[config.mk]
export PLATFORM = ihp-sg13g2
export DESIGN_NAME = traffic_phase_timer_flat
export DESIGN_NICKNAME = d
export VERILOG_FILES = /design/src/rtl/traffic_pkg.sv /design/src/rtl/traffic_phase_timer_if.sv /design/src/rtl/traffic_prescaler.sv /design/src/rtl/traffic_phase_timer.sv /design/src/flat_wrapper.sv
export SDC_FILE = /design/constraint.sdc
export NUM_CORES = 1
export LEC_CHECK = 0
export BUFFER_PORTS_ARGS = -buffer_cell sg13g2_buf_4
export CORE_MARGIN = 20
export CORE_UTILIZATION = 42
export DETAILED_ROUTE_END_ITERATION = 6
export GPL_ROUTABILITY_DRIVEN = 1
export GPL_TIMING_DRIVEN = 0
export PLACE_DENSITY_LB_ADDON = 0.05
export SLEW_MARGIN = 40
export SYNTH_ARGS = -nofsm -noshare
export SYNTH_HDL_FRONTEND = slang
export SYNTH_HIERARCHICAL = 1
export SYNTH_SLANG_ARGS = --single-unit
[constraint.sdc]
create_clock -name clk -period 2.2 [get_ports clk]
set_clock_uncertainty 0.05 [all_clocks]
set_input_delay 0.22 -clock clk [delete_from_list [all_inputs] [get_ports clk]]
set_output_delay 0.22 -clock clk [all_outputs]
set_load 0.005 [all_outputs]
[src/rtl/traffic_pkg.sv]
// Shared definitions for the traffic-light phase timer and its controller:
// phase encoding, default timing constants and the timer FSM state type.
package traffic_pkg;

    // Phase encoding shared with the traffic-light controller.
    typedef enum logic [1:0] {
        PH_IDLE   = 2'b00,
        PH_RED    = 2'b01,
        PH_YELLOW = 2'b10,
        PH_GREEN  = 2'b11
    } phase_t;

    // Timer FSM states, exported on the debug state output.
    typedef enum logic [1:0] {
        ST_IDLE   = 2'b00,
        ST_LOAD   = 2'b01,
        ST_COUNT  = 2'b10,
        ST_EXPIRE = 2'b11
    } timer_state_t;

    // Default timing constants.
    localparam int DEF_TICK_DIV  = 4;
    localparam int DEF_RED_TICKS = 2;
    localparam int DEF_YEL_TICKS = 1;
    localparam int DEF_GRN_TICKS = 4;
    localparam int DEF_PED_EXTRA = 3;

    // Map the one-hot light outputs to a phase; anything not one-hot
    // (all-zero or multi-hot) maps to PH_IDLE and is treated as invalid.
    function automatic phase_t decode_phase(input logic r, input logic y, input logic g);
        phase_t p;
        case ({r, y, g})
            3'b100:  p = PH_RED;
            3'b010:  p = PH_YELLOW;
            3'b001:  p = PH_GREEN;
            default: p = PH_IDLE;
        endcase
        return p;
    endfunction

endpackage

[src/rtl/traffic_phase_timer_if.sv]
// Signal bundle between the traffic-light controller (master) and the
// phase timer (slave). ped_req exists only when TRAFFIC_TIMER_PED_EXT_EN
// is defined.
//
// Protocol: there is no valid/ready handshake. The controller presents its
// one-hot lights and en every cycle; the timer answers with registered
// single-cycle expiry strobes (cou1 yellow, cou2 red, cou4 green) that the
// controller samples on the next clock edge and reacts to by changing phase.
interface traffic_phase_timer_if #(
    parameter int CNT_W = 8
) ();

    logic                        en;
    logic                        r;
    logic                        y;
    logic                        g;
`ifdef TRAFFIC_TIMER_PED_EXT_EN
    logic                        ped_req;
`endif
    logic                        cou1;
    logic                        cou2;
    logic                        cou4;
    logic [CNT_W-1:0]            ticks_left;
    logic                        busy;
    logic                        phase_err;
    traffic_pkg::timer_state_t   state;

    modport master (
        output en, r, y, g,
`ifdef TRAFFIC_TIMER_PED_EXT_EN
        output ped_req,
`endif
        input  cou1, cou2, cou4, ticks_left, busy, phase_err, state
    );

    modport slave (
        input  en, r, y, g,
`ifdef TRAFFIC_TIMER_PED_EXT_EN
        input  ped_req,
`endif
        output cou1, cou2, cou4, ticks_left, busy, phase_err, state
    );

endinterface

[src/rtl/traffic_prescaler.sv]
// Clock prescaler: while run is high, counts clk cycles and emits a one-cycle
// tick every TICK_DIV cycles. clear restarts the count from zero; when run
// is low the count holds.
module traffic_prescaler #(
    parameter int PRE_W    = 16,
    parameter int TICK_DIV = 4
) (
    input  logic clk,
    input  logic reset,
    input  logic clear,
    input  logic run,
    output logic tick
);

    logic [PRE_W-1:0] cnt;

    // Tick on the cycle the counter sits at its last value.
    assign tick = run && (cnt == PRE_W'(TICK_DIV - 1));

    // Prescale counter: wraps on tick, holds while not running.
    always_ff @(posedge clk) begin
        if (!reset || clear) begin
            cnt <= '0;
        end else if (run) begin
            cnt <= tick ? '0 : cnt + PRE_W'(1);
        end
    end

endmodule

[src/rtl/traffic_phase_timer.sv]
// Phase timer beside the traffic-light controller. Measures each light phase
// in prescaled ticks, restarts on every phase change and issues one-cycle
// expiry strobes. Optional feature macro: TRAFFIC_TIMER_PED_EXT_EN adds the
// ped_req input, which extends a red phase once by PED_EXTRA ticks.
module traffic_phase_timer
    import traffic_pkg::*;
#(
    parameter int TICK_DIV  = DEF_TICK_DIV,
    parameter int PRE_W     = 16,
    parameter int CNT_W     = 8,
    parameter int RED_TICKS = DEF_RED_TICKS,
    parameter int YEL_TICKS = DEF_YEL_TICKS,
    parameter int GRN_TICKS = DEF_GRN_TICKS
`ifdef TRAFFIC_TIMER_PED_EXT_EN
    ,
    parameter int PED_EXTRA = DEF_PED_EXTRA
`endif
) (
    input  logic                 clk,
    input  logic                 reset,
    traffic_phase_timer_if.slave tif
);

    timer_state_t      state, next_state;
    phase_t            cur_phase, prev_phase;
    logic              phase_ok, same_phase;
    logic              run, tick, pre_clear, last_tick, ped_hit;
    logic [CNT_W-1:0]  tick_cnt, ticks_left, dur_q, dur_eff, ticks_nxt;
    logic              cou1_q, cou2_q, cou4_q, phase_err_q;

    // A zero duration would never expire; treat it as one tick.
    function automatic logic [CNT_W-1:0] clamp1(input logic [CNT_W-1:0] v);
        return (v == '0) ? CNT_W'(1) : v;
    endfunction

    function automatic logic [CNT_W-1:0] dur_of(input phase_t p);
        logic [CNT_W-1:0] d;
        case (p)
            PH_RED:    d = clamp1(CNT_W'(RED_TICKS));
            PH_YELLOW: d = clamp1(CNT_W'(YEL_TICKS));
            PH_GREEN:  d = clamp1(CNT_W'(GRN_TICKS));
            default:   d = CNT_W'(1);
        endcase
        return d;
    endfunction

`ifdef TRAFFIC_TIMER_PED_EXT_EN
    logic ped_ext;

    function automatic logic [CNT_W-1:0] sat_add(input logic [CNT_W-1:0] a);
        logic [CNT_W:0] sum;
        sum = {1'b0, a} + (CNT_W + 1)'(PED_EXTRA);
        return sum[CNT_W] ? '1 : sum[CNT_W-1:0];
    endfunction

    // One extension per red phase, taken on any COUNT cycle of red.
    assign ped_hit = (state == ST_COUNT) && tif.en && (prev_phase == PH_RED)
                     && tif.ped_req && !ped_ext;
`else
    assign ped_hit = 1'b0;
`endif

    assign cur_phase  = decode_phase(tif.r, tif.y, tif.g);
    assign phase_ok   = (cur_phase != PH_IDLE);
    assign same_phase = phase_ok && (cur_phase == prev_phase);
    // The prescaler only advances while the measured phase is still shown;
    // an invalid light pattern freezes it in place.
    assign run        = (state == ST_COUNT) && tif.en && same_phase;
    assign pre_clear  = (state != ST_COUNT);

    traffic_prescaler #(
        .PRE_W    (PRE_W),
        .TICK_DIV (TICK_DIV)
    ) u_prescaler (
        .clk   (clk),
        .reset (reset),
        .clear (pre_clear),
        .run   (run),
        .tick  (tick)
    );

    // Effective duration and next ticks_left, including any pedestrian extension.
    always_comb begin
        dur_eff   = dur_q;
        ticks_nxt = ticks_left;
        if (run && tick) begin
            ticks_nxt = ticks_left - CNT_W'(1);
        end
`ifdef TRAFFIC_TIMER_PED_EXT_EN
        if (ped_hit) begin
            dur_eff   = sat_add(dur_q);
            ticks_nxt = sat_add(ticks_nxt);
        end
`endif
    end

    assign last_tick = tick && (tick_cnt == dur_eff - CNT_W'(1));

    // FSM state register.
    always_ff @(posedge clk) begin
        if (!reset) begin
            state <= ST_IDLE;
        end else begin
            state <= next_state;
        end
    end

    // FSM next-state logic; dropping en always returns to IDLE.
    always_comb begin
        next_state = state;
        case (state)
            ST_IDLE: begin
                if (tif.en && phase_ok) next_state = ST_LOAD;
            end
            ST_LOAD: begin
                if (!tif.en)       next_state = ST_IDLE;
                else if (phase_ok) next_state = ST_COUNT;
            end
            ST_COUNT: begin
                if (!tif.en)              next_state = ST_IDLE;
                else if (!phase_ok)       next_state = ST_COUNT;
                else if (!same_phase)     next_state = ST_LOAD;
                else if (last_tick)       next_state = ST_EXPIRE;
            end
            ST_EXPIRE: begin
                if (!tif.en)                     next_state = ST_IDLE;
                else if (phase_ok && !same_phase) next_state = ST_LOAD;
                else                             next_state = ST_COUNT;
            end
            default: next_state = ST_IDLE;
        endcase
    end

    // Phase bookkeeping and tick counters.
    always_ff @(posedge clk) begin
        if (!reset || (next_state == ST_IDLE)) begin
            tick_cnt   <= '0;
            ticks_left <= '0;
            dur_q      <= '0;
            prev_phase <= PH_IDLE;
`ifdef TRAFFIC_TIMER_PED_EXT_EN
            ped_ext    <= 1'b0;
`endif
        end else begin
            case (state)
                ST_LOAD: begin
`ifdef TRAFFIC_TIMER_PED_EXT_EN
                    ped_ext <= 1'b0;
`endif
                    if (next_state == ST_COUNT) begin
                        tick_cnt   <= '0;
                        ticks_left <= dur_of(cur_phase);
                        dur_q      <= dur_of(cur_phase);
                        prev_phase <= cur_phase;
                    end
                end
                ST_COUNT: begin
                    if (next_state != ST_LOAD) begin
                        if (run && tick) tick_cnt <= tick_cnt + CNT_W'(1);
                        ticks_left <= ticks_nxt;
                        dur_q      <= dur_eff;
`ifdef TRAFFIC_TIMER_PED_EXT_EN
                        if (ped_hit) ped_ext <= 1'b1;
`endif
                    end
                end
                ST_EXPIRE: begin
                    // Phase held by the controller: rearm for a periodic re-expiry.
                    if (next_state == ST_COUNT) begin
                        tick_cnt   <= '0;
                        ticks_left <= dur_of(prev_phase);
                        dur_q      <= dur_of(prev_phase);
                    end
                end
                default: ;
            endcase
        end
    end

    // Registered strobes (high for the single EXPIRE cycle) and phase error.
    always_ff @(posedge clk) begin
        if (!reset) begin
            cou1_q      <= 1'b0;
            cou2_q      <= 1'b0;
            cou4_q      <= 1'b0;
            phase_err_q <= 1'b0;
        end else begin
            cou1_q      <= (next_state == ST_EXPIRE) && (prev_phase == PH_YELLOW);
            cou2_q      <= (next_state == ST_EXPIRE) && (prev_phase == PH_RED);
            cou4_q      <= (next_state == ST_EXPIRE) && (prev_phase == PH_GREEN);
            phase_err_q <= tif.en && !phase_ok;
        end
    end

    assign tif.cou1       = cou1_q;
    assign tif.cou2       = cou2_q;
    assign tif.cou4       = cou4_q;
    assign tif.phase_err  = phase_err_q;
    assign tif.ticks_left = ticks_left;
    assign tif.busy       = (state != ST_IDLE);
    assign tif.state      = state;

endmodule

[src/flat_wrapper.sv]
// flat-port wrapper written by rule: the top's interface ports become plain ports
module traffic_phase_timer_flat import traffic_pkg::*;
#(
    parameter int TICK_DIV  = DEF_TICK_DIV,
    parameter int PRE_W     = 16,
    parameter int CNT_W     = 8,
    parameter int RED_TICKS = DEF_RED_TICKS,
    parameter int YEL_TICKS = DEF_YEL_TICKS,
    parameter int GRN_TICKS = DEF_GRN_TICKS

)
  (clk, reset, tif_en, tif_r, tif_y, tif_g, tif_cou1, tif_cou2, tif_cou4, tif_ticks_left, tif_busy, tif_phase_err, tif_state);
  traffic_phase_timer_if #(.CNT_W(CNT_W)) tif_i ();
  input  logic clk;
  input  logic reset;
  input wire logic [$bits(tif_i.en)-1:0] tif_en;
  input wire logic [$bits(tif_i.r)-1:0] tif_r;
  input wire logic [$bits(tif_i.y)-1:0] tif_y;
  input wire logic [$bits(tif_i.g)-1:0] tif_g;
  output wire logic [$bits(tif_i.cou1)-1:0] tif_cou1;
  output wire logic [$bits(tif_i.cou2)-1:0] tif_cou2;
  output wire logic [$bits(tif_i.cou4)-1:0] tif_cou4;
  output wire logic [$bits(tif_i.ticks_left)-1:0] tif_ticks_left;
  output wire logic [$bits(tif_i.busy)-1:0] tif_busy;
  output wire logic [$bits(tif_i.phase_err)-1:0] tif_phase_err;
  output wire logic [$bits(tif_i.state)-1:0] tif_state;
  assign tif_i.en = tif_en;
  assign tif_i.r = tif_r;
  assign tif_i.y = tif_y;
  assign tif_i.g = tif_g;
  assign tif_cou1 = tif_i.cou1;
  assign tif_cou2 = tif_i.cou2;
  assign tif_cou4 = tif_i.cou4;
  assign tif_ticks_left = tif_i.ticks_left;
  assign tif_busy = tif_i.busy;
  assign tif_phase_err = tif_i.phase_err;
  assign tif_state = tif_i.state;
  traffic_phase_timer #(.TICK_DIV(TICK_DIV), .PRE_W(PRE_W), .CNT_W(CNT_W), .RED_TICKS(RED_TICKS), .YEL_TICKS(YEL_TICKS), .GRN_TICKS(GRN_TICKS)) u_core (.clk(clk), .reset(reset), .tif(tif_i));
endmodule
==> impl_metrics.py, run 1 <==
metrics = {
    "worst_setup_path": {
        "crit_buf_inv": 6,
        "crit_chain": "buf_4 > buf_8 > buf_2 > nand2b_2 > o21ai_1 > a21oi_2 > nor3_2 > nand3_1 > nor3_2 > nand2_2 > nor4_2 > and4_1 > a221oi_1 > buf_4 > buf_8 > buf_8 > a221oi_1",
        "cp_top_family": "simple AND/OR/NAND/NOR gates",
        "reg2reg_depth": 14,
        "path_class": "primary input to register",
        "reg2reg_from": "u_core/prev_phase[1]$_SDFFE_PP0P_",
        "crit_path_end_kind": "register",
        "slowest_delay_ns": 0.19,
        "startpoint_type": "primary input",
        "critical_path.max_fanout": 8,
        "worst_path_max_delay_cell": "and4_1",
        "cp_common_cell": "buf_8",
        "crit_required_ns": 2.24,
        "worstPathArrival_ns": 2.09,
        "r2r_end": "u_core/tif.ticks_left[5]$_SDFFE_PP0P_",
        "reg2reg_slack_ns": 0.17,
    },
    "grt": {
        "grt_overflow": 0,
        "grt_pass1_vias": 2369,
        "grt_usage_pct": 5.65,
        "grt_start_max_net_pins": 9,
        "antenna_found_initial": 0,
        "grt_pass1_wl_microns": 13800,
    },
    "hold_path": {
        "hold_depth": 3,
        "hold_path_class": "primary input to register",
        "min_to": "u_core/tif.state[0]$_SDFF_PN0_",
        "worstHoldStart": "reset",
    },
    "floorplan": {
        "die_y_microns": 147,
        "core_region_area_sq_um": 10900,
        "die-width_microns": 147,
        "start_util_pct": 44.2,
        "placement_rows": 27,
        "io_pins": 21,
        "dieArea_sq_um": 21600,
        "tapCellCount": 0,
    },
    "detailed_routing": {
        "routed_wirelength_microns": 8630,
        "vias": 2335,
        "first_pass_iters": 4,
        "drtIter0Drc": 119,
        "vias_per_cell": 5.77,
        "wl_per_cell_microns": 21.3,
        "ant_nets": 0,
        "drc": 0,
    },
    "timing": {
        "hold_ws_ns": 0.129,
        "drv_fanout": 0,
        "finalHoldViolCount": 0,
        "setup_viol": 0,
        "fmax_ghz": 0.487,
        "fin_crit_sh_pct": 93.4,
        "worst_slack_ns": 0.145,
        "fin_crit_ns": 2.06,
        "rsz0062_at_grt": "no",
        "slew_headroom_pct": 87.0,
        "worst_pin_slew_ns": 0.326,
        "drv_slew": 0,
    },
    "cells_and_area": {
        "fill_cells": 642,
        "final_cell_mix": "43 x tiehi, 42 x dfrbpq_1, 36 x nor2_1",
        "area_growth_pct": 21.0,
        "nets": 408,
        "final_common_cell": "tiehi",
        "drive_above_1_share_pct": 19.8,
        "antenna_cells": 0,
    },
    "logic_synthesis": {
        "netlist_area_sq_um": 4810,
        "ys.flop_type": "dfrbpq_1",
        "synth-seq-area-share_pct": 43.8,
        "synth_cell_type_count": 39,
        "synth_cells": 308,
        "avgSynthCellArea_sq_um": 15.6,
        "yosys_warnings": 5,
        "ys_seq_elements": 43,
    },
    "clocking": {
        "path_clk_slew_ns": 0.04,
        "clockRootBuffer": "buf_4",
        "tritoncts": "built",
        "cts_buffers": 9,
        "cts_buffer_depth": 2,
        "cts_sinks": 43,
        "clkLatencyLatePin_ns": 0.23,
        "h-tree-depth": 3,
        "hold_buffers": 0,
    },
    "run_status": {
        "status": "finished clean",
    },
    "run": {
        "maxCapViolCount": 0,
    },
    "power": {
        "p_leak_nw": 337,
        "peakVddDrop_mv": 2.51,
        "power_density_nw_per_um2": 253,
    },
    "placement": {
        "place_congestion": 0.471,
        "port_buffers": 20,
        "dp_hpwl_microns": 6440,
        "dpl_worst_slack_ns": -0.652,
    },
}
synthesized netlist by cell type (3+ instances only):
| library cell | count | area share (%) |
|---|---|---|
| buf_4 | 3 | 0.90 |
| nor2b_1 | 7 | 1.3 |
| and2_1 | 4 | 0.75 |
| a21oi_1 | 27 | 5.1 |
| nand2_1 | 17 | 2.6 |
| or2_1 | 4 | 0.75 |
| nand3_1 | 9 | 1.7 |
| a21oi_2 | 7 | 2.1 |
| mux2_1 | 5 | 1.9 |
| buf_1 | 5 | 0.75 |
| nor2_2 | 3 | 0.68 |
| and3_1 | 4 | 1.1 |
| nor2_1 | 36 | 5.4 |
| buf_8 | 3 | 1.5 |
| inv_1 | 14 | 1.6 |
| or3_1 | 7 | 1.8 |
| a221oi_1 | 3 | 0.90 |
| nor4_1 | 8 | 1.8 |
| nand4_1 | 13 | 2.9 |
| o21ai_1 | 24 | 4.5 |
| dfrbpq_1 | 43 | 44 |
| xor2_1 | 11 | 3.3 |
| nand2b_1 | 6 | 1.1 |
| nor3_2 | 9 | 3.1 |
| xnor2_1 | 4 | 1.2 |
| nor3_1 | 12 | 2.3 |
kinds of logic after synthesis:
group	after synthesis	synth area share [%]
flip-flops	43	43.8
buffers and inverters	28	5.24
AND/OR/NAND/NOR	149	30.2
AO/OA/AOI/OAI	65	13.6
XOR/XNOR	15	4.52
multiplexers	6	2.30
other	2	0.302
registers in the layout, indices dropped and copies added (netlist names):
| signal | flops |
|---|---|
| u_core/tif.cou2 | 1 |
| u_core/u_prescaler/cnt | 16 |
| u_core/tif.state | 2 |
| u_core/tif.ticks_left | 8 |
| u_core/tick_cnt | 8 |
| u_core/dur_eff | 3 |
| u_core/prev_phase | 2 |
| u_core/tif.phase_err | 1 |
| u_core/tif.cou1 | 1 |
| u_core/tif.cou4 | 1 |
where the power goes:
group | internal [mW] | switching [mW]
sequential | 1.06 | 0.00125
clock | 0.157 | 0.178
combinational | 0.0352 | 0.0462
total | 1.25 | 0.225
layout make-up:
class	count	area, sq um	area share (%)
plain buffers	12	154	2.65
multi-input cells	235	2480	42.6
tie cells	43	312	5.36
repair buffers	43	523	8.97
inverters	15	85.3	1.46
flip-flops and latches	43	2110	36.2
clock inverters	5	27.2	0.467
clock buffers	9	131	2.24
how the worst max path moves through the flow:
stage	from	end	slack (ns)	cells past startpoint
2_1_floorplan	u_core/tif.state[1]$_SDFF_PN0_	u_core/tif.ticks_left[5]$_SDFFE_PP0P_	0.18	12
3_3_place_gp	u_core/tif.state[0]$_SDFF_PN0_	u_core/tick_cnt[6]$_SDFFE_PP0P_	-0.45	14
3_5_place_dp	tif_y	u_core/tif.ticks_left[5]$_SDFFE_PP0P_	-0.65	16
4_1_cts	u_core/prev_phase[0]$_SDFFE_PP0P_	u_core/tif.ticks_left[5]$_SDFFE_PP0P_	-0.003	16
5_1_grt	u_core/prev_phase[0]$_SDFFE_PP0P_	u_core/tif.ticks_left[5]$_SDFFE_PP0P_	0.004	15
6_report	tif_y	u_core/tif.ticks_left[5]$_SDFFE_PP0P_	0.14	17
tightest hold or removal path, stage by stage:
cell and delay [ns]:
buf_4 0.06, inv_1 0.06, nor2_1 0.04
repair_timing:
action	in CTS	in global routing
setup endpoints to repair	25	17
pin swaps	4	9
gates resized for setup	12	11
setup buffers	4	7
stage by stage:
| step | std cells | setup TNS, ns | power (mW) | instance area (sq um) | utilization (%) |
|---|---|---|---|---|---|
| 2_1_floorplan | 349 | 0 | 1.12 | 5110 | - |
| 3_3_place_gp | 369 | -9.04 | 1.14 | 5400 | 49.6 |
| 3_5_place_dp | 381 | -12.83 | 1.15 | 5490 | 50.5 |
| 4_1_cts | 399 | -0.00340 | 1.49 | 5730 | 52.7 |
| 5_1_grt | 405 | 0 | 1.53 | 5820 | 53.6 |
| 6_report | 405 | 0 | 1.47 | 5820 | 53.6 |
per-layer routing:
metal / share of wire (%) / routed length [microns] / track usage, %
Metal5: 0 / 0 / 0
Metal4: 1.6 / 139 / 0
Metal3: 46 / 3930 / 9.42
Metal2: 53 / 4560 / 13.7
(Power assumes the default switching activity.)
==> inputs of run 2 (changes only) <==
--- a/config.mk
+++ b/config.mk
@@ -8,9 +8,11 @@
 export BUFFER_PORTS_ARGS = -buffer_cell sg13g2_buf_4
 export CORE_MARGIN = 20
 export CORE_UTILIZATION = 42
+export CTS_CLUSTER_SIZE = 8
 export DETAILED_ROUTE_END_ITERATION = 6
 export GPL_ROUTABILITY_DRIVEN = 1
 export GPL_TIMING_DRIVEN = 0
+export MAX_ROUTING_LAYER = Metal4
 export PLACE_DENSITY_LB_ADDON = 0.05
 export SLEW_MARGIN = 40
 export SYNTH_ARGS = -nofsm -noshare
==> run 2 against run 1 <==
Against the previous run: sequential power hardly changed; worst setup slack better by 0.0062 ns; power hardly changed; via count is 0.34% lower; utilization stayed put; critical path depth stayed put; global-route usage is 2.2 points higher; die area stayed put; combinational power hardly changed; clock-buffer cell count stayed put.
==> impl_metrics.py, run 2 (synthesis results as in run 1) <==
metrics = {
    "grt": {
        "grt_overflow": 0,
        "antenna_found_initial": 0,
        "grt_pass1_vias": 2378,
        "grt_pass1_wl_microns": 13800,
        "grt_start_max_net_pins": 9,
        "grt_usage_pct": 7.85,
    },
    "worst_setup_path": {
        "critical_path.max_fanout": 8,
        "cp_top_family": "simple AND/OR/NAND/NOR gates",
        "crit_required_ns": 2.24,
        "cp_common_cell": "buf_8",
        "crit_start": "tif_y",
        "r2r_end": "u_core/tif.ticks_left[5]$_SDFFE_PP0P_",
        "endpoint": "u_core/tif.ticks_left[5]$_SDFFE_PP0P_",
        "crit_cells": 17,
        "worst_path_max_delay_cell": "and4_1",
        "reg2reg_from": "u_core/prev_phase[1]$_SDFFE_PP0P_",
        "startpoint_type": "primary input",
        "path_class": "primary input to register",
        "worstPathArrival_ns": 2.09,
        "reg2reg_slack_ns": 0.18,
        "crit_path_end_kind": "register",
        "crit_buf_inv": 6,
        "reg2reg_depth": 14,
        "slowest_delay_ns": 0.19,
        "crit_chain": "buf_4 > buf_8 > buf_2 > nand2b_2 > o21ai_1 > a21oi_2 > nor3_2 > nand3_1 > nor3_2 > nand2_2 > nor4_2 > and4_1 > a221oi_1 > buf_4 > buf_8 > buf_8 > a221oi_1",
    },
    "cells_and_area": {
        "reg_top3": "u_core/u_prescaler/cnt (16), u_core/tick_cnt (8), u_core/tif.ticks_left (8)",
        "drive_above_1_share_pct": 19.8,
        "final_cell_mix": "43 x tiehi, 42 x dfrbpq_1, 36 x nor2_1",
        "final_common_cell": "tiehi",
        "antenna_cells": 0,
        "fill_cells": 642,
        "top_register": "u_core/u_prescaler/cnt",
        "area_growth_pct": 21.0,
        "largest_reg_flops": 16,
        "instances_no_fill": 405,
        "nets": 408,
        "fin_util_pct": 53.6,
    },
    "timing": {
        "fin_crit_ns": 2.05,
        "slew_headroom_pct": 87.0,
        "fmax_ghz": 0.488,
        "drv_fanout": 0,
        "fin_crit_sh_pct": 93.1,
        "hold_ws_ns": 0.130,
        "tns_ns": 0,
        "finalHoldViolCount": 0,
        "rsz0062_at_grt": "no",
        "setup_viol": 0,
        "worst_pin_slew_ns": 0.326,
        "drv_slew": 0,
    },
    "floorplan": {
        "core_region_area_sq_um": 10900,
        "die-width_microns": 147,
        "start_util_pct": 44.2,
        "dieArea_sq_um": 21600,
        "io_pins": 21,
        "tapCellCount": 0,
        "placement_rows": 27,
        "die_y_microns": 147,
    },
    "power": {
        "peakVddDrop_mv": 2.51,
        "clockPowerShare_pct": 22.7,
        "p_total_mw": 1.47,
        "p_int_mw": 1.25,
        "switching_share_pct": 15.2,
        "sequentialPowerShare_pct": 71.8,
        "comb_power_share_pct": 5.5,
        "power_density_nw_per_um2": 253,
        "p_switching_mw": 0.225,
        "p_leak_nw": 337,
    },
    "clocking": {
        "path_clk_slew_ns": 0.04,
        "cts_buffer_depth": 2,
        "clkLatencyLatePin_ns": 0.23,
        "cts_sinks": 43,
        "tritoncts": "built",
        "cts_buffers": 9,
        "clockRootBuffer": "buf_4",
        "h-tree-depth": 3,
        "hold_buffers": 0,
    },
    "detailed_routing": {
        "vias": 2327,
        "routed_wirelength_microns": 8620,
        "wl_per_cell_microns": 21.3,
        "drc": 0,
        "first_pass_iters": 4,
        "vias_per_cell": 5.75,
        "drtIter0Drc": 115,
        "ant_nets": 0,
    },
    "placement": {
        "dp.cells": 381,
        "dp_hpwl_microns": 6440,
        "place_congestion": 0.578,
        "port_buffers": 20,
    },
    "run": {
        "maxCapViolCount": 0,
    },
    "hold_path": {
        "worstHoldStart": "reset",
        "hold_path_class": "primary input to register",
    },
    "run_status": {
        "status": "finished clean",
    },
}
[run 2: cell counts in the layout (fill, tap and decap cells not counted)]
Identical to the previous run, type by type.
[run 2: worst min path at each step]
stage	end	slack [ns]	cells after the start
after floorplan	u_core/u_prescaler/cnt[15]$_SDFFE_PP0P_	0.24	2
after global placement	u_core/tif.ticks_left[7]$_SDFFE_PP0P_	0.26	2
after detailed placement	u_core/u_prescaler/cnt[15]$_SDFFE_PP0P_	0.27	2
after CTS	u_core/tif.state[0]$_SDFF_PN0_	0.12	3
after global routing	u_core/tif.state[0]$_SDFF_PN0_	0.11	3
final	u_core/tif.state[0]$_SDFF_PN0_	0.13	3
[run 2: cell type report]
class                   count  area [sq um]  area share [%]
flip-flops and latches     43          2110            36.2
clock buffers               9           131            2.24
tie cells                  43           312            5.36
clock inverters             5          27.2           0.467
multi-input cells         235          2480            42.6
plain buffers              12           154            2.65
repair buffers             43           523            8.97
inverters                  15          85.3            1.46
[run 2: routing by layer]
metal / track usage, % / up-vias / wire, microns
Metal4: 0 / 0 / 115
Metal2: 13.6 / 1045 / 4560
Metal1: - / 1263 / -
Metal3: 9.43 / 19 / 3950
Metal5: - / - / 0
[run 2: tightest hold or removal path, stage by stage]
cell	delay [ns]
buf_4	0.06
inv_1	0.06
nor2_1	0.04
[run 2: stage by stage]
stage	worst slack, ns	cell area, sq um
floorplan	0.180	5110
global placement	-0.452	5400
detailed placement	-0.652	5490
CTS	-0.00340	5730
global route	0.00437	5820
finish	0.151	5820
[run 2: power by group through the flow]
stage               Clock [mW]  Combinational (mW)  Sequential [mW]
floorplan                    0              0.0480             1.07
global placement             0              0.0706             1.07
detailed placement           0              0.0738             1.07
CTS                      0.350              0.0777             1.06
global route             0.381              0.0900             1.06
finish                   0.334              0.0817             1.06
[run 2: what timing repair did]
action,in CTS,in global routing
setup buffers,4,7
gates resized for setup,12,11
pin swaps,4,9
setup endpoints to repair,25,17
==> inputs of run 3 (changes only) <==
==> constraint.sdc (replaced) <==
create_clock -name clk -period 2.3 [get_ports clk]
set_clock_uncertainty 0.05 [all_clocks]
set_input_delay 0.23 -clock clk [delete_from_list [all_inputs] [get_ports clk]]
set_output_delay 0.23 -clock clk [all_outputs]
set_load 0.005 [all_outputs]
==> run 3 against run 2 <==
Against the previous run: worst setup slack worse by 0.018 ns; sequential power shrank 5%; clock power decreased by 5%; sequential share of layout area up 0.24 points; first-iteration DRC count up 7.8%; global-route usage about the same; register-to-register slack worse by 0.04 ns; combinational power is 7.0% lower; utilization shrank 0.40 points; critical path type unchanged; largest power group unchanged.
==> impl_metrics.py, run 3 (synthesis results as in run 1) <==
metrics = {
    "run_status": {
        "status": "finished clean",
    },
    "worst_setup_path": {
        "crit_path_end_kind": "register",
        "path_class": "primary input to register",
        "worstPathArrival_ns": 2.23,
        "crit_buf_inv": 6,
        "cp_common_cell": "buf_1",
        "r2r_end": "u_core/tick_cnt[5]$_SDFFE_PP0P_",
        "critical_path.max_fanout": 8,
        "startpoint_type": "primary input",
        "crit_chain": "buf_4 > buf_8 > buf_1 > nand2b_2 > o21ai_1 > a21oi_2 > nor3_2 > nand3_1 > nor3_2 > inv_1 > nor4_1 > buf_1 > buf_1 > nand4_1 > a21oi_2",
        "reg2reg_depth": 14,
        "reg2reg_from": "u_core/prev_phase[0]$_SDFFE_PP0P_",
        "worst_path_max_delay_cell": "nor4_1",
        "cp_top_family": "simple AND/OR/NAND/NOR gates",
        "crit_required_ns": 2.36,
        "reg2reg_slack_ns": 0.14,
        "slowest_delay_ns": 0.26,
    },
    "detailed_routing": {
        "wl_per_cell_microns": 21.2,
        "first_pass_iters": 4,
        "top_layer_used": "Metal4",
        "drtIter0Drc": 124,
        "routed_wirelength_microns": 8520,
        "ant_nets": 0,
        "drc": 0,
        "vias_per_cell": 5.79,
        "dr_wl_metal3_microns": 3940,
        "vias": 2328,
        "wl_metal2_microns": 4390,
        "dr_wl_metal4_microns": 189,
    },
    "power": {
        "peakVddDrop_mv": 2.41,
        "power_density_nw_per_um2": 243,
        "clockPowerShare_pct": 22.6,
        "p_total_mw": 1.41,
        "p_switching_mw": 0.212,
        "comb_power_share_pct": 5.4,
        "sequentialPowerShare_pct": 72.0,
        "p_int_mw": 1.19,
        "p_leak_nw": 339,
        "switching_share_pct": 15.1,
    },
    "clocking": {
        "cts_sinks": 43,
        "clkLatencyLatePin_ns": 0.23,
        "clockRootBuffer": "buf_4",
        "cts_buffer_depth": 2,
        "tritoncts": "built",
        "hold_buffers": 0,
        "h-tree-depth": 3,
        "cts_buffers": 9,
        "path_clk_slew_ns": 0.04,
    },
    "timing": {
        "finalHoldViolCount": 0,
        "worst_pin_slew_ns": 0.326,
        "fin_crit_sh_pct": 94.2,
        "fin_crit_ns": 2.17,
        "setup_viol": 0,
        "hold_ws_ns": 0.144,
        "slew_headroom_pct": 87.0,
        "drv_slew": 0,
        "drv_fanout": 0,
        "fmax_ghz": 0.461,
    },
    "cells_and_area": {
        "antenna_cells": 0,
        "nets": 405,
        "largest_reg_flops": 16,
        "fill_cells": 646,
        "top_register": "u_core/u_prescaler/cnt",
        "area_growth_pct": 20.1,
        "reg_top3": "u_core/u_prescaler/cnt (16), u_core/tick_cnt (8), u_core/tif.ticks_left (8)",
        "drive_above_1_share_pct": 19.4,
        "final_cell_mix": "43 x dfrbpq_1, 43 x tiehi, 37 x buf_4",
    },
    "run": {
        "maxCapViolCount": 0,
    },
    "floorplan": {
        "placement_rows": 27,
        "die_y_microns": 147,
        "core_region_area_sq_um": 10900,
        "tapCellCount": 0,
        "dieArea_sq_um": 21600,
        "die-width_microns": 147,
        "start_util_pct": 44.2,
        "io_pins": 21,
    },
    "grt": {
        "antenna_found_initial": 0,
        "grt_overflow": 0,
        "grt_pass1_wl_microns": 13700,
        "grt_pass1_vias": 2376,
        "grt_usage_pct": 7.80,
        "grt_start_max_net_pins": 9,
    },
    "hold_path": {
        "hold_depth": 3,
        "hold_path_class": "primary input to register",
        "worstHoldStart": "reset",
        "min_to": "u_core/tif.state[0]$_SDFF_PN0_",
    },
    "placement": {
        "dp_hpwl_microns": 6440,
        "place_congestion": 0.578,
        "port_buffers": 20,
    },
}
==> run 3: changes by cell type in the layout (fill, tap and decap cells not counted) <==
cell      delta
buf_1        -2
dfrbpq_2     -1
dfrbpq_1     +1
buf_4        +2
buf_8        -2
buf_2        -1
==> run 3: layout make-up <==
type | instances | area (sq um) | share of cell area, %
multi-input combinational | 235 | 2480 | 43.0
sequential | 43 | 2110 | 36.4
timing repair buffer | 39 | 466 | 8.07
tie | 43 | 312 | 5.40
buffer | 13 | 169 | 2.92
clock buffer | 9 | 131 | 2.26
inverter | 15 | 85.3 | 1.48
clock inverter | 5 | 27.2 | 0.471
==> run 3: timing repair <==
item	CTS	global route
pin swaps	3	6
setup endpoints to repair	22	16
setup buffers	3	4
gates resized for setup	8	9
==> run 3: worst max path at each step <==
stage / from / cells after the start / slack, ns / to
finish: tif_y / 15 / 0.13 / u_core/tick_cnt[5]$_SDFFE_PP0P_
global route: u_core/prev_phase[0]$_SDFFE_PP0P_ / 14 / -0.04 / u_core/tick_cnt[7]$_SDFFE_PP0P_
CTS: u_core/tif.state[0]$_SDFF_PN0_ / 15 / 0.002 / u_core/tif.ticks_left[5]$_SDFFE_PP0P_
detailed placement: tif_y / 16 / -0.56 / u_core/tif.ticks_left[5]$_SDFFE_PP0P_
global placement: u_core/tif.state[0]$_SDFF_PN0_ / 14 / -0.35 / u_core/tick_cnt[6]$_SDFFE_PP0P_
floorplan: u_core/tif.state[1]$_SDFF_PN0_ / 12 / 0.28 / u_core/tif.ticks_left[5]$_SDFFE_PP0P_
==> run 3: worst reg2reg max path: stages, from the launching register on <==
cell      delay (ns)
dfrbpq_1        0.18
buf_4           0.09
buf_4           0.11
nand2b_2        0.09
nor3_2          0.14
a21oi_2         0.08
nor3_2          0.10
nand3_1         0.13
nor3_2          0.14
inv_1           0.05
nor4_1          0.26
buf_1           0.16
buf_1           0.20
nand4_1         0.17
a21oi_2         0.09
==> run 3: power by group through the flow <==
stage / Sequential, mW / Clock [mW] / Combinational, mW
6_report: 1.01 / 0.318 / 0.0760
5_1_grt: 1.01 / 0.365 / 0.0841
4_1_cts: 1.01 / 0.335 / 0.0729
3_5_place_dp: 1.03 / 0 / 0.0706
3_3_place_gp: 1.03 / 0 / 0.0676
2_1_floorplan: 1.03 / 0 / 0.0460
==> run 3: metrics by stage <==
stage,cells,instance area [sq um],utilization [%],setup TNS (ns),setup WS (ns)
final,402,5780,53.2,0,0.133
after global routing,402,5780,53.2,-0.0863,-0.0355
after CTS,398,5710,52.5,0,0.00166
after detailed placement,381,5490,50.5,-10.36,-0.562
after global placement,369,5400,49.6,-6.54,-0.352
after floorplan,349,5110,-,0,0.280
==> run 3: routing by layer <==
metal / vias to the layer above / track usage, %
Metal1: 1257 / -
Metal2: 1040 / 13.5
Metal3: 31 / 9.40
Metal4: 0 / 0
Metal5: - / -
